`config.mk`:
```
export PLATFORM = ihp-sg13g2
export DESIGN_NAME = parity_check_rx
export DESIGN_NICKNAME = d
export VERILOG_FILES = /design/src/rtl/parity_pkg.sv /design/src/rtl/parity_check_rx.sv
export SDC_FILE = /design/constraint.sdc
export NUM_CORES = 1
export LEC_CHECK = 0
export BUFFER_PORTS_ARGS = -buffer_cell sg13g2_buf_1
export CAP_MARGIN = 0
export CELL_PAD_IN_SITES_DETAIL_PLACEMENT = 0
export CELL_PAD_IN_SITES_GLOBAL_PLACEMENT = 1
export CORE_ASPECT_RATIO = 1.4
export CORE_MARGIN = 22
export CORE_UTILIZATION = 42
export CTS_BUF_LIST = sg13g2_buf_16
export CTS_CLUSTER_SIZE = 6
export DETAILED_ROUTE_END_ITERATION = 6
export HOLD_SLACK_MARGIN = 0.02
export PLACE_DENSITY_LB_ADDON = 0.2
export SLEW_MARGIN = 20
export SYNTH_ARGS = -nofsm -noshare
export SYNTH_HDL_FRONTEND = slang
export SYNTH_SLANG_ARGS = --single-unit
```
`constraint.sdc`:
```
create_clock -name clk -period 1.2 [get_ports clk]
set_clock_uncertainty 0.1 [all_clocks]
set_input_delay 0.3 -clock clk [delete_from_list [all_inputs] [get_ports clk]]
set_output_delay 0.3 -clock clk [all_outputs]
set_load 0.02 [all_outputs]
```
`src/rtl/parity_pkg.sv`:
```
// parity_pkg: shared frame-state encoding and default payload width for the parity blocks.
package parity_pkg;
  typedef enum logic [1:0] {IDLE, DATA, PARITY} parity_state_e;
  localparam int DEF_DATA_W = 32;
endpackage

```
`src/rtl/parity_check_rx.sv`:
```
// parity_check_rx: deserialises an LSB-first payload plus trailing parity bit,
// accumulating parity serially and counting parity errors with saturation.
module parity_check_rx
  import parity_pkg::*;
#(
  parameter int DATA_W     = DEF_DATA_W,
  parameter int PARITY_ODD = 0,
  parameter int ERR_CNT_W  = 8
) (
  input  logic                 clk,
  input  logic                 rst_n,
  input  logic                 bit_valid,
  input  logic                 rx_bit,
  input  logic                 sof,
  output logic [DATA_W-1:0]    data_out,
  output logic                 out_valid,
  output logic                 parity_err,
  output logic                 busy,
  output logic [ERR_CNT_W-1:0] err_count
);
  localparam int CW = $clog2(DATA_W + 1);
  localparam logic ODD = (PARITY_ODD != 0);

  parity_state_e         state_q, state_d;
  logic [CW-1:0]         cnt_q, cnt_d;
  logic                  par_q, par_d;
  logic [DATA_W-1:0]     sh_q, sh_d;
  logic [DATA_W-1:0]     data_out_q, data_out_d;
  logic                  out_valid_q, out_valid_d;
  logic                  parity_err_q, parity_err_d;
  logic [ERR_CNT_W-1:0]  err_count_q, err_count_d;

  always_comb begin
    state_d      = state_q;
    cnt_d        = cnt_q;
    par_d        = par_q;
    sh_d         = sh_q;
    data_out_d   = data_out_q;
    out_valid_d  = 1'b0;
    parity_err_d = parity_err_q;
    err_count_d  = err_count_q;
    // sof always wins, even mid-frame or on the parity slot: restart with this bit as bit 0
    if (bit_valid && sof) begin
      sh_d    = DATA_W'(rx_bit);
      par_d   = rx_bit;
      cnt_d   = CW'(1);
      state_d = (DATA_W == 1) ? PARITY : DATA;
    end else if (bit_valid && state_q == DATA) begin
      sh_d    = sh_q | (DATA_W'(rx_bit) << cnt_q);
      par_d   = par_q ^ rx_bit;
      cnt_d   = cnt_q + CW'(1);
      state_d = (cnt_d == CW'(DATA_W)) ? PARITY : DATA;
    end else if (bit_valid && state_q == PARITY) begin
      out_valid_d  = 1'b1;
      data_out_d   = sh_q;
      parity_err_d = par_q ^ rx_bit ^ ODD;
      err_count_d  = (parity_err_d && err_count_q != '1) ? err_count_q + ERR_CNT_W'(1) : err_count_q;
      cnt_d        = '0;
      par_d        = 1'b0;
      state_d      = IDLE;
    end
  end

  always_ff @(posedge clk or negedge rst_n) begin
    if (!rst_n) begin
      state_q      <= IDLE;
      cnt_q        <= '0;
      par_q        <= 1'b0;
      sh_q         <= '0;
      data_out_q   <= '0;
      out_valid_q  <= 1'b0;
      parity_err_q <= 1'b0;
      err_count_q  <= '0;
    end else begin
      state_q      <= state_d;
      cnt_q        <= cnt_d;
      par_q        <= par_d;
      sh_q         <= sh_d;
      data_out_q   <= data_out_d;
      out_valid_q  <= out_valid_d;
      parity_err_q <= parity_err_d;
      err_count_q  <= err_count_d;
    end
  end

  assign data_out   = data_out_q;
  assign out_valid  = out_valid_q;
  assign parity_err = parity_err_q;
  assign busy       = (state_q != IDLE);
  assign err_count  = err_count_q;
endmodule

```
## After elaboration in Yosys (flattened, before gate mapping)

Index checks and enable logic that the tools add are counted.

- Add/subtract/negate cells: 2
- Equal/unequal tests: 4
- Shift-type cells: 1
- Muxes and demuxes: 15
- Bitwise logic cells: 4
- Reduce and logical (&&, ||, !) cells: 9

Operator list:

| kind | count |
|---|---|
| $mux 32 | 2 |
| $or 32x32->32 | 1 |
| $shl 1x6->32 | 1 |
| $mux 6 | 3 |
| $add 8x1->8 const B | 1 |
| $mux 2 | 4 |
| $ne 8x8->1 const B | 1 |
| $add 6x1->6 const B | 1 |
| $eq 6x6->1 const B | 1 |
| $mux 1 | 6 |
| $logic_and 1x1->1 | 4 |
| $reduce_and 4->1 | 1 |
| $reduce_bool 2->1 | 2 |
| $reduce_and 3->1 | 1 |
| $reduce_bool 3->1 | 1 |
| $eq 2x1->1 const B | 1 |
| $eq 2x2->1 const B | 1 |
| $not 1->1 | 2 |
| $xor 1x1->1 | 1 |

- Register bits: 83
- Input port bits: 5

## Depth between registers and ports, before layout

Gate-level depths: netlist of run 1.

- Word-level depth: 5
- Gate-level depth with buffers: 7
- Gate-level depth less buffers: 4

## Worst setup path before layout of run 1

OpenSTA, ideal clock, no wires.

- Path kind: in2reg
- Start: input port sof
- End: register err_count_q[0] (netlist: err_count[0])
- Arrival: 0.999 ns
- Data required time: 0.977 ns
- Setup slack: -0.022 ns
- Cell stages on the path: 6
- Buffers on the path: 2
- Cells stage by stage: nand2b_2 -> or2_2 -> buf_1 -> buf_2 -> nor4_1 -> nor2_1

- Word-level cells in the longest chain between the ends: 3

Ends and longest elaborated chain:

| item | RTL line | text |
|---|---|---|
| from (decl) | parity_check_rx.sv:14 | `input logic sof,` |
| $logic_and 1x1->1 | parity_check_rx.sv:43 | `if (bit_valid && sof) begin` |
| $not 1->1 (no source line) | -- |  |
| $reduce_and 4->1 (no source line) | -- |  |
| to (signal assigned) | parity_check_rx.sv:82 | `err_count_q <= err_count_d;` |
| to (decl) | parity_check_rx.sv:31 | `logic [ERR_CNT_W-1:0] err_count_q, err_count_d;` |

No other way between the ends.
A chain may end at the register's enable or synchronous reset.

## Final worst setup path of run 1

- Start: register par_q
- End: register err_count_q[6] (netlist: err_count[6])

- Word-level cells in the longest chain between the ends: 3

Ends and longest elaborated chain:

| item | RTL line | text |
|---|---|---|
| from (decl) | parity_check_rx.sv:26 | `logic par_q, par_d;` |
| from (signal assigned) | parity_check_rx.sv:77 | `par_q <= par_d;` |
| $xor 1x1->1 | parity_check_rx.sv:56 | `parity_err_d = par_q ^ rx_bit ^ ODD;` |
| $logic_and 1x1->1 | parity_check_rx.sv:57 | `err_count_d = (parity_err_d && err_count_q != '1) ? err_count_q + ERR_CNT_W'(1) : err_count_q;` |
| $reduce_and 4->1 (no source line) | -- |  |

No other way between the ends.

==> results.toml, run 1 <==
[yosys]
synth_cell_type_count = 31
top_post_synthesis_cells_by_count = "83 x sg13g2_dfrbpq_1, 48 x sg13g2_nand2_1, 45 x sg13g2_o21ai_1"
postSynthNetCount = 331
postSynthRegisterBits = 83
syn_area_mm2 = 0.00650
synthTopCellsByArea = "sg13g2_dfrbpq_1 63%, sg13g2_mux2_1 8.9%, sg13g2_o21ai_1 6.3%, sg13g2_nand2_1 5.4%, sg13g2_inv_1 1.9%"
ys.warnings.count = 1
yosysTopAreaCell = "sg13g2_dfrbpq_1"
synthCells = 326
netlist.area_leader.share_pct = 62.6
synth.most_common_cell = "sg13g2_dfrbpq_1"
ys_dominant_reg_cell = "sg13g2_dfrbpq_1"
postSynthAreaPerCell_um2 = 19.9
synth_sequential_area_ratio_pct = 62.6

[floorplanning]
dieHeight_um = 191
io_pins = 48
tap_cells = 0
design.die.area_mm2 = 0.0285
coreArea_mm2 = 0.0150
rows = 38
effective_utilization_at_floorplan_pct = 43.2
die-width_um = 149

[sta]
grt_setup_unrepaired = "true"
timing.final.hold_violations = 0
drv_fanout = 1
final_period_minus_worst_setup_slack_ns = 1.15
min_period_over_period_pct = 95.6
drv_slew = 0
worstMarginPinSlew_ns = 0.273
timing.max_slew.rel_slack_pct = 89.1
setup_viol = 0
max_freq_mhz = 872
final.setup.tns_ns = 0

[power]
p_int_uw = 6020
power.switching_fraction_pct = 15.7
combinationalPowerShare_pct = 4.3
powerDensity_mw_per_mm2 = 853
p_total_uw = 7140
clock_network_fraction_of_design_power_pct = 41.5
switching_power_uw = 1120
irDropWorstVdd_v = 0.0252
p_seq_share_pct = 54.2
total_leakage_power_uw = 0.470

[setup_path]
timing.critical_path.cells = "xnor2_1 -> nor3_2 -> buf_8 -> nand4_1 -> mux2_1"
critPathBufInv = 1
setup.worst_path.start_class = "flip-flop"
slowest_stage = "sg13g2_dfrbpq_2"
crit_path_max_fanout = 6
worst_path_largest_cell_delay_ns = 0.18
critPathCaptureType = "flip-flop"
critical-path-top-delay-family = "simple AND/OR/NAND/NOR gates"
worst_path_required_ns = 1.20
critPathKind = "flip-flop to flip-flop"
crit_arrival_ns = 1.14

[cts]
clock-root-buffer = "sg13g2_buf_16"
cts.path.max_buffers = 2
cts_htree_levels = 4
tritoncts = "built"
numCtsBuffers = 17
clk_latency_ns = 0.21
clkSlewWorstSetupHoldPaths_ns = 0.02
cts.sink_count = 83

[routing]
num_vias = 2749
drtAntennaViolNets = 0
route.detailed.vias_per_inst = 5.85
drt_first_pass_iters = 4
average_wire_per_standard_cell_um = 25.3
route.detailed.drc = 0
drt_iter0_drc = 127
routed_wl_um = 11900

[global_routing]
overflow = 0
antenna_found_initial = 0
pin_count_of_the_biggest_net_entering_global_routing = 17
grt.total_usage_pct = 6.06
grt_pass1_vias = 2893
grt_pass1_wl_um = 18900

[final_layout]
fin_area_mm2 = 0.00837
insertedDiodeCount = 0
final-instance-count-excl-fill = 470
num-fill-cells = 817
final_nets = 464
area.growth.synth_to_final_pct = 28.8
final_layout_size_suffix_gt1_share_pct = 12.6

[run]
drv_cap = 0

[placed_design]
routability_congestion = 0.479
port_buffers = 47
place_inst = 434
placedInstanceArea_mm2 = 0.00746
dp_hpwl_um = 9230

[worst_hold_path]
worst_hold_path_type = "flip-flop to flip-flop"

[run_status]
status = "finished with violations"
failed_checks = "fanout limit"
final timing paths:
path	startpoint	to	slack, ns	cells past startpoint
worst max-delay path	par_q	err_count[6]	0.05	5
worst min-delay path	data_out[9]	data_out[9]	0.18	2
worst max register to register	par_q	err_count[6]	0.05	5
worst min register to register	data_out[9]	data_out[9]	0.18	2
max in group asynchronous	rst_n	data_out[14]	0.38	3
min in group asynchronous	rst_n	data_out[9]	0.26	1
area by class of cell:
class	instances	area, um2	area share, %
multi-input combinational	207	2190	26.1
clock buffer	17	771	9.21
sequential	83	4070	48.6
timing repair buffer	127	1150	13.7
clock inverter	13	70.8	0.845
inverter	23	125	1.50
state kept, by name, summed over array words and instances (netlist names):
register and cells:
parity_err 1, par_q 1, data_out 32, state_q 2
err_count 8, sh_q 32, cnt_q 6, out_valid 1
repair_timing:
action                     in CTS  in global routing
pin swaps                       1                  4
setup buffers                   0                  6
gates resized for setup         4                  4
hold endpoints to repair        0                  0
setup endpoints to repair       9                 19
hold buffers                    0                  0
power by group through the flow:
stage	sequential, uW	clock [uW]	combinational (uW)
global route	3880	3110	345
detailed placement	3900	0	302
floorplan	3880	0	139
global placement	3900	0	300
finish	3870	2960	306
CTS	3870	3010	304
stage by stage:
step / hold WS [ns] / setup WS, ns / utilization (%)
floorplan: 0.162 / 0.0135 / -
global placement: 0.173 / -0.153 / 49.6
detailed placement: 0.176 / -0.236 / 49.7
CTS: 0.182 / 0.00126 / 55.3
global route: 0.192 / -0.0158 / 55.7
finish: 0.178 / 0.0529 / 55.7
cells by family after synthesis:
family	Yosys count	share of synthesized area, %
simple gates	111	15.2
flops	83	62.6
compound gates	62	9.04
buf+inv	36	3.82
mux	32	8.93
xor+xnor	2	0.447
cell usage in the layout (no fill, tap or decap), types with 6 or more instances in the layout:
cell	instances
sg13g2_buf_4	15
sg13g2_buf_2	11
sg13g2_a21oi_1	9
sg13g2_dfrbpq_1	81
sg13g2_o21ai_1	45
sg13g2_mux2_1	32
sg13g2_nand4_1	8
sg13g2_buf_16	17
sg13g2_buf_8	6
sg13g2_nand3_1	11
sg13g2_nor2_1	11
sg13g2_buf_1	95
sg13g2_inv_1	36
sg13g2_nand2_1	48
worst reg2reg max path, stage by stage, from the launching register on:
cell and delay [ns]:
sg13g2_dfrbpq_2 0.18, sg13g2_xnor2_1 0.15, sg13g2_nor3_2 0.18, sg13g2_buf_8 0.12
sg13g2_nand4_1 0.14, sg13g2_mux2_1 0.17
per-layer routing:
metal / routed length [um] / global-route usage [%] / vias to the layer above / part of all wire (%)
Metal5: 0 / 0 / - / 0
Metal1: - / - / 1465 / -
Metal3: 4900 / 8.92 / 26 / 41
Metal2: 6830 / 16.1 / 1258 / 57
Metal4: 167 / 0 / 0 / 1.4
Note: power is estimated with default switching activity, not from simulation.
==> run 2: changes to the inputs <==
Settings changed: SETUP_SLACK_MARGIN from default to 0.5.
==> results.toml, run 2 (synthesized netlist as in run 1, its figures left out) <==
[power]
switching_power_uw = 1180
p_int_uw = 6110
irDropWorstVdd_v = 0.0122
powerDensity_mw_per_mm2 = 709
p_seq_share_pct = 53.4
combinationalPowerShare_pct = 5.5
clock_network_fraction_of_design_power_pct = 41.2
total_leakage_power_uw = 0.409
power.switching_fraction_pct = 16.1

[setup_path]
worst_setup_path_startpoint = "state_q[0]"
critPathKind = "flip-flop to primary output"
worst_path_required_ns = 0.80
critPathCaptureType = "primary output"
launching_point_of_the_worst_reg2reg_path = "state_q[0]"
crit_path_max_fanout = 4
setup.worst_path.start_class = "flip-flop"
crit_arrival_ns = 0.75

[floorplanning]
coreArea_mm2 = 0.0150
tap_cells = 0
design.die.area_mm2 = 0.0285
effective_utilization_at_floorplan_pct = 43.2
die-width_um = 149
rows = 38
dieHeight_um = 191
io_pins = 48

[worst_hold_path]
worst_hold_path_type = "flip-flop to flip-flop"
hold_path_startpoint = "sh_q[19]"

[placed_design]
dp_hpwl_um = 9170
place_inst = 428
placedInstanceArea_mm2 = 0.00749
port_buffers = 47
pre_cts_slack_ns = -0.165
routability_congestion = 0.482

[sta]
min_period_over_period_pct = 95.9
worstMarginPinSlew_ns = 0.176
fin_ws_ns = 0.0490
final_period_minus_worst_setup_slack_ns = 1.15
grt_setup_unrepaired = "true"
drv_slew = 0
max_freq_mhz = 869
worst_hold_slack_ns = 0.179
drv_fanout = 1
timing.final.hold_violations = 0
setup_viol = 0
timing.max_slew.rel_slack_pct = 93.0

[global_routing]
antenna_found_initial = 0
grt.total_usage_pct = 6.46
overflow = 0
grt_pass1_wl_um = 20200
grt_pass1_vias = 3103
pin_count_of_the_biggest_net_entering_global_routing = 17

[routing]
drt_iter0_drc = 154
route.detailed.drc = 0
average_wire_per_standard_cell_um = 24.6
drt_first_pass_iters = 4
route.detailed.vias_per_inst = 5.49
num_vias = 2958
drtAntennaViolNets = 0
routed_wl_um = 13300

[cts]
clk_latency_ns = 0.22
cts.sink_count = 83
cts.path.max_buffers = 2
clock-root-buffer = "sg13g2_buf_16"
clkSlewWorstSetupHoldPaths_ns = 0.03
numCtsBuffers = 17
tritoncts = "built"
cts-hold-fix-buffers = 0
cts_htree_levels = 4

[final_layout]
fin_area_mm2 = 0.0103
final_common_cell = "sg13g2_buf_1"
mostFrequentLayoutCells = "91 x sg13g2_buf_1, 61 x sg13g2_buf_8, 49 x sg13g2_dfrbpq_2"
insertedDiodeCount = 0
final-instance-count-excl-fill = 539
final_layout_size_suffix_gt1_share_pct = 38.4
area.growth.synth_to_final_pct = 58.1
final_nets = 531

[run_status]
status = "finished with violations"
failed_checks = "fanout limit"

[run]
drv_cap = 0
## run 2: cell types whose count changed in the layout (fill, tap and decap cells not counted), moves of 4 or more
cell and change:
sg13g2_buf_16 +8, sg13g2_buf_4 -5, sg13g2_nor2_1 -5, sg13g2_nand2_2 +14, sg13g2_dfrbpq_1 -47, sg13g2_buf_2 +13, sg13g2_buf_1 -4, sg13g2_dfrbpq_2 +47
sg13g2_buf_8 +55, sg13g2_nor2_2 +5, sg13g2_inv_2 +4, sg13g2_nand2_1 -14
## run 2: cell type report
cell class	instances	area, um2
Multi-Input combinational cell	207	2300
Timing Repair Buffer	194	2830
Clock inverter	15	81.6
Sequential cell	83	4150
Fill cell	675	4760
Inverter	23	138
Clock buffer	17	771
## run 2: through the flow
stage / total power (uW) / setup TNS (ns) / util [%]
after floorplan: 4050 / 0 / -
after global placement: 4210 / -1.75 / 49.8
after detailed placement: 4210 / -2.65 / 49.8
after CTS: 7300 / 0 / 66.0
after global routing: 7460 / 0 / 68.4
final: 7280 / 0 / 68.4
## run 2: final timing paths
path                       slack (ns)  depth (start not counted)           end
setup / recovery                 0.05                          5          busy
hold / removal                   0.18                          2      sh_q[19]
setup reg to reg                 0.05                          6  err_count[3]
hold reg to reg                  0.18                          2      sh_q[19]
max in group asynchronous        0.51                          4      sh_q[18]
min in group asynchronous        0.27                          2     out_valid
## run 2: power groups by stage
stage / Combinational (uW) / Sequential, uW / Clock [uW]
floorplan: 163 / 3890 / 0
global placement: 311 / 3900 / 0
detailed placement: 314 / 3900 / 0
CTS: 393 / 3880 / 3030
global route: 435 / 3890 / 3130
finish: 399 / 3890 / 3000
## run 2: metal layers
metal | wire (um) | GRT usage, % | up-vias
Metal1 | - | - | 1612
Metal2 | 8030 | 18.0 | 1315
Metal3 | 5040 | 8.88 | 31
Metal4 | 185 | 0 | 0
Metal5 | 0 | 0 | -
## run 2: repair_timing
action                                  4_1_cts  5_1_grt
endpoints found under the setup margin      190      134
setup buffers                                62       17
gates resized for setup                     178       28
pin swaps                                    29       15
## run 2: critical path, stage by stage, from the launching register on
cell and delay [ns]:
sg13g2_dfrbpq_2 0.19, sg13g2_buf_8 0.08, sg13g2_buf_8 0.07, sg13g2_nor2_2 0.08, sg13g2_inv_2 0.04, sg13g2_buf_8 0.08
==> run 3: changes to the inputs <==
Settings changed: CORE_ASPECT_RATIO 1.4 to 0.6, CTS_CLUSTER_DIAMETER from default to 100.
==> results.toml, run 3 (synthesized netlist as in run 1, its figures left out) <==
[sta]
min_period_over_period_pct = 90.9
drv_slew = 0
max_freq_mhz = 917
worst_hold_slack_ns = 0.183
setup_viol = 0
drv_fanout = 1
timing.max_slew.rel_slack_pct = 91.4
final.setup.tns_ns = 0
worstMarginPinSlew_ns = 0.216
timing.final.hold_violations = 0
final_period_minus_worst_setup_slack_ns = 1.09
grt_setup_unrepaired = "true"

[power]
p_seq_share_pct = 53.1
clock_network_fraction_of_design_power_pct = 41.1
p_int_uw = 6110
powerDensity_mw_per_mm2 = 708
total_leakage_power_uw = 0.415
irDropWorstVdd_v = 0.0289
p_total_uw = 7310
combinationalPowerShare_pct = 5.8
switching_power_uw = 1200
power.switching_fraction_pct = 16.4

[global_routing]
overflow = 0
grt_pass1_vias = 3258
pin_count_of_the_biggest_net_entering_global_routing = 17
grt.total_usage_pct = 6.72
antenna_found_initial = 0
grt_pass1_wl_um = 21600

[setup_path]
reg2reg_to = "sh_q[31]"
critPathCaptureType = "primary output"
timing.critical_path.cells = "buf_8 -> nor2_2 -> inv_2 -> buf_8"
setup.worst_path.start_class = "flip-flop"
crit_arrival_ns = 0.69
launching_point_of_the_worst_reg2reg_path = "state_q[1]"
crit_path_max_fanout = 4
critical_path_depth = 4
worst-r2r-cell-count = 6
path_common_cell = "sg13g2_buf_8"
slowest_stage = "sg13g2_dfrbpq_2"
critPathBufInv = 3
r2r_slack_ns = 0.13
critPathKind = "flip-flop to primary output"
worst_path_largest_cell_delay_ns = 0.21
critical-path-top-delay-family = "flip-flops"
worst_path_required_ns = 0.80

[worst_hold_path]
worst_hold_path_type = "flip-flop to flip-flop"
hold_path_startpoint = "sh_q[19]"
hold-path-cell-count = 2
worst_hold_path.endpoint = "sh_q[19]"

[placed_design]
routability_congestion = 0.510
dp_hpwl_um = 9590
placedInstanceArea_mm2 = 0.00760
place_inst = 439
port_buffers = 47

[final_layout]
final_nets = 543
final-instance-count-excl-fill = 551
num-fill-cells = 672
final_common_cell = "sg13g2_buf_1"
mostFrequentLayoutCells = "106 x sg13g2_buf_1, 62 x sg13g2_buf_8, 48 x sg13g2_dfrbpq_2"
multi_input_area_mm2 = 0.00232
register_area_mm2 = 0.00415
final_layout_size_suffix_gt1_share_pct = 37.2
insertedDiodeCount = 0
fin_area_mm2 = 0.0103
area.growth.synth_to_final_pct = 58.8

[floorplanning]
tap_cells = 0
dieHeight_um = 140
die-width_um = 205
rows = 25
coreArea_mm2 = 0.0152
io_pins = 48
design.die.area_mm2 = 0.0287
effective_utilization_at_floorplan_pct = 42.9

[cts]
cts_htree_levels = 4
cts.path.max_buffers = 2
clkSlewWorstSetupHoldPaths_ns = 0.02
tritoncts = "built"
clock-root-buffer = "sg13g2_buf_16"
cts.sink_count = 83
cts-hold-fix-buffers = 0
numCtsBuffers = 17
clk_latency_ns = 0.22

[run]
drv_cap = 0

[run_status]
failed_checks = "fanout limit"
status = "finished with violations"

[routing]
routed_wl_um = 14100
route.detailed.drc = 0
average_wire_per_standard_cell_um = 25.7
drt_iter0_drc = 122
drtAntennaViolNets = 0
route.detailed.vias_per_inst = 5.55
drt_first_pass_iters = 4
num_vias = 3060
run 3: worst max path at each step:
stage	from	end	slack (ns)
finish	state_q[0]	busy	0.11
global route	state_q[1]	sh_q[14]	0.05
CTS	state_q[0]	busy	0.09
detailed placement	sof	err_count[1]	-0.11
global placement	sof	err_count[1]	-0.07
floorplan	sof	err_count[6]	0.02
run 3: cell type report:
| cell class | count | share of cell area, % |
|---|---|---|
| sequential | 83 | 40.2 |
| timing repair buffer | 206 | 27.7 |
| multi-input combinational | 207 | 22.5 |
| clock buffer | 17 | 7.47 |
| inverter | 23 | 1.32 |
| clock inverter | 15 | 0.791 |
run 3: worst register-to-register path, stage delays in order (launching register included):
cell	delay (ns)
sg13g2_dfrbpq_2	0.20
sg13g2_nand2b_2	0.15
sg13g2_nor4_2	0.12
sg13g2_buf_2	0.15
sg13g2_buf_1	0.09
sg13g2_nand2_2	0.06
sg13g2_o21ai_1	0.09
run 3: repair_timing:
action | in CTS | in global routing
hold endpoints to repair | 0 | 0
setup buffers | 61 | 19
setup endpoints to repair | 188 | 152
gates resized for setup | 186 | 15
pin swaps | 19 | 14
gates cloned | 0 | 0
run 3: stage by stage:
stage          utilization, %  setup WS, ns
2_1_floorplan               -        0.0228
3_3_place_gp             50.1       -0.0720
3_5_place_dp             50.1        -0.112
4_1_cts                  66.6        0.0943
5_1_grt                  68.1        0.0530
6_report                 68.1         0.110
run 3: power by group through the flow:
stage | registers (uW) | logic [uW] | clock network (uW)
floorplan | 3890 | 163 | 0
global placement | 3890 | 339 | 0
detailed placement | 3890 | 344 | 0
CTS | 3880 | 399 | 3030
global route | 3880 | 460 | 3130
finish | 3880 | 425 | 3010
run 3: routing by layer:
layer   global-route usage [%]  wire length, um  vias up
Metal4                       0              285        0
Metal1                       -                -     1640
Metal3                    11.7             6630       51
Metal5                       0                0        -
Metal2                    15.6             7220     1369
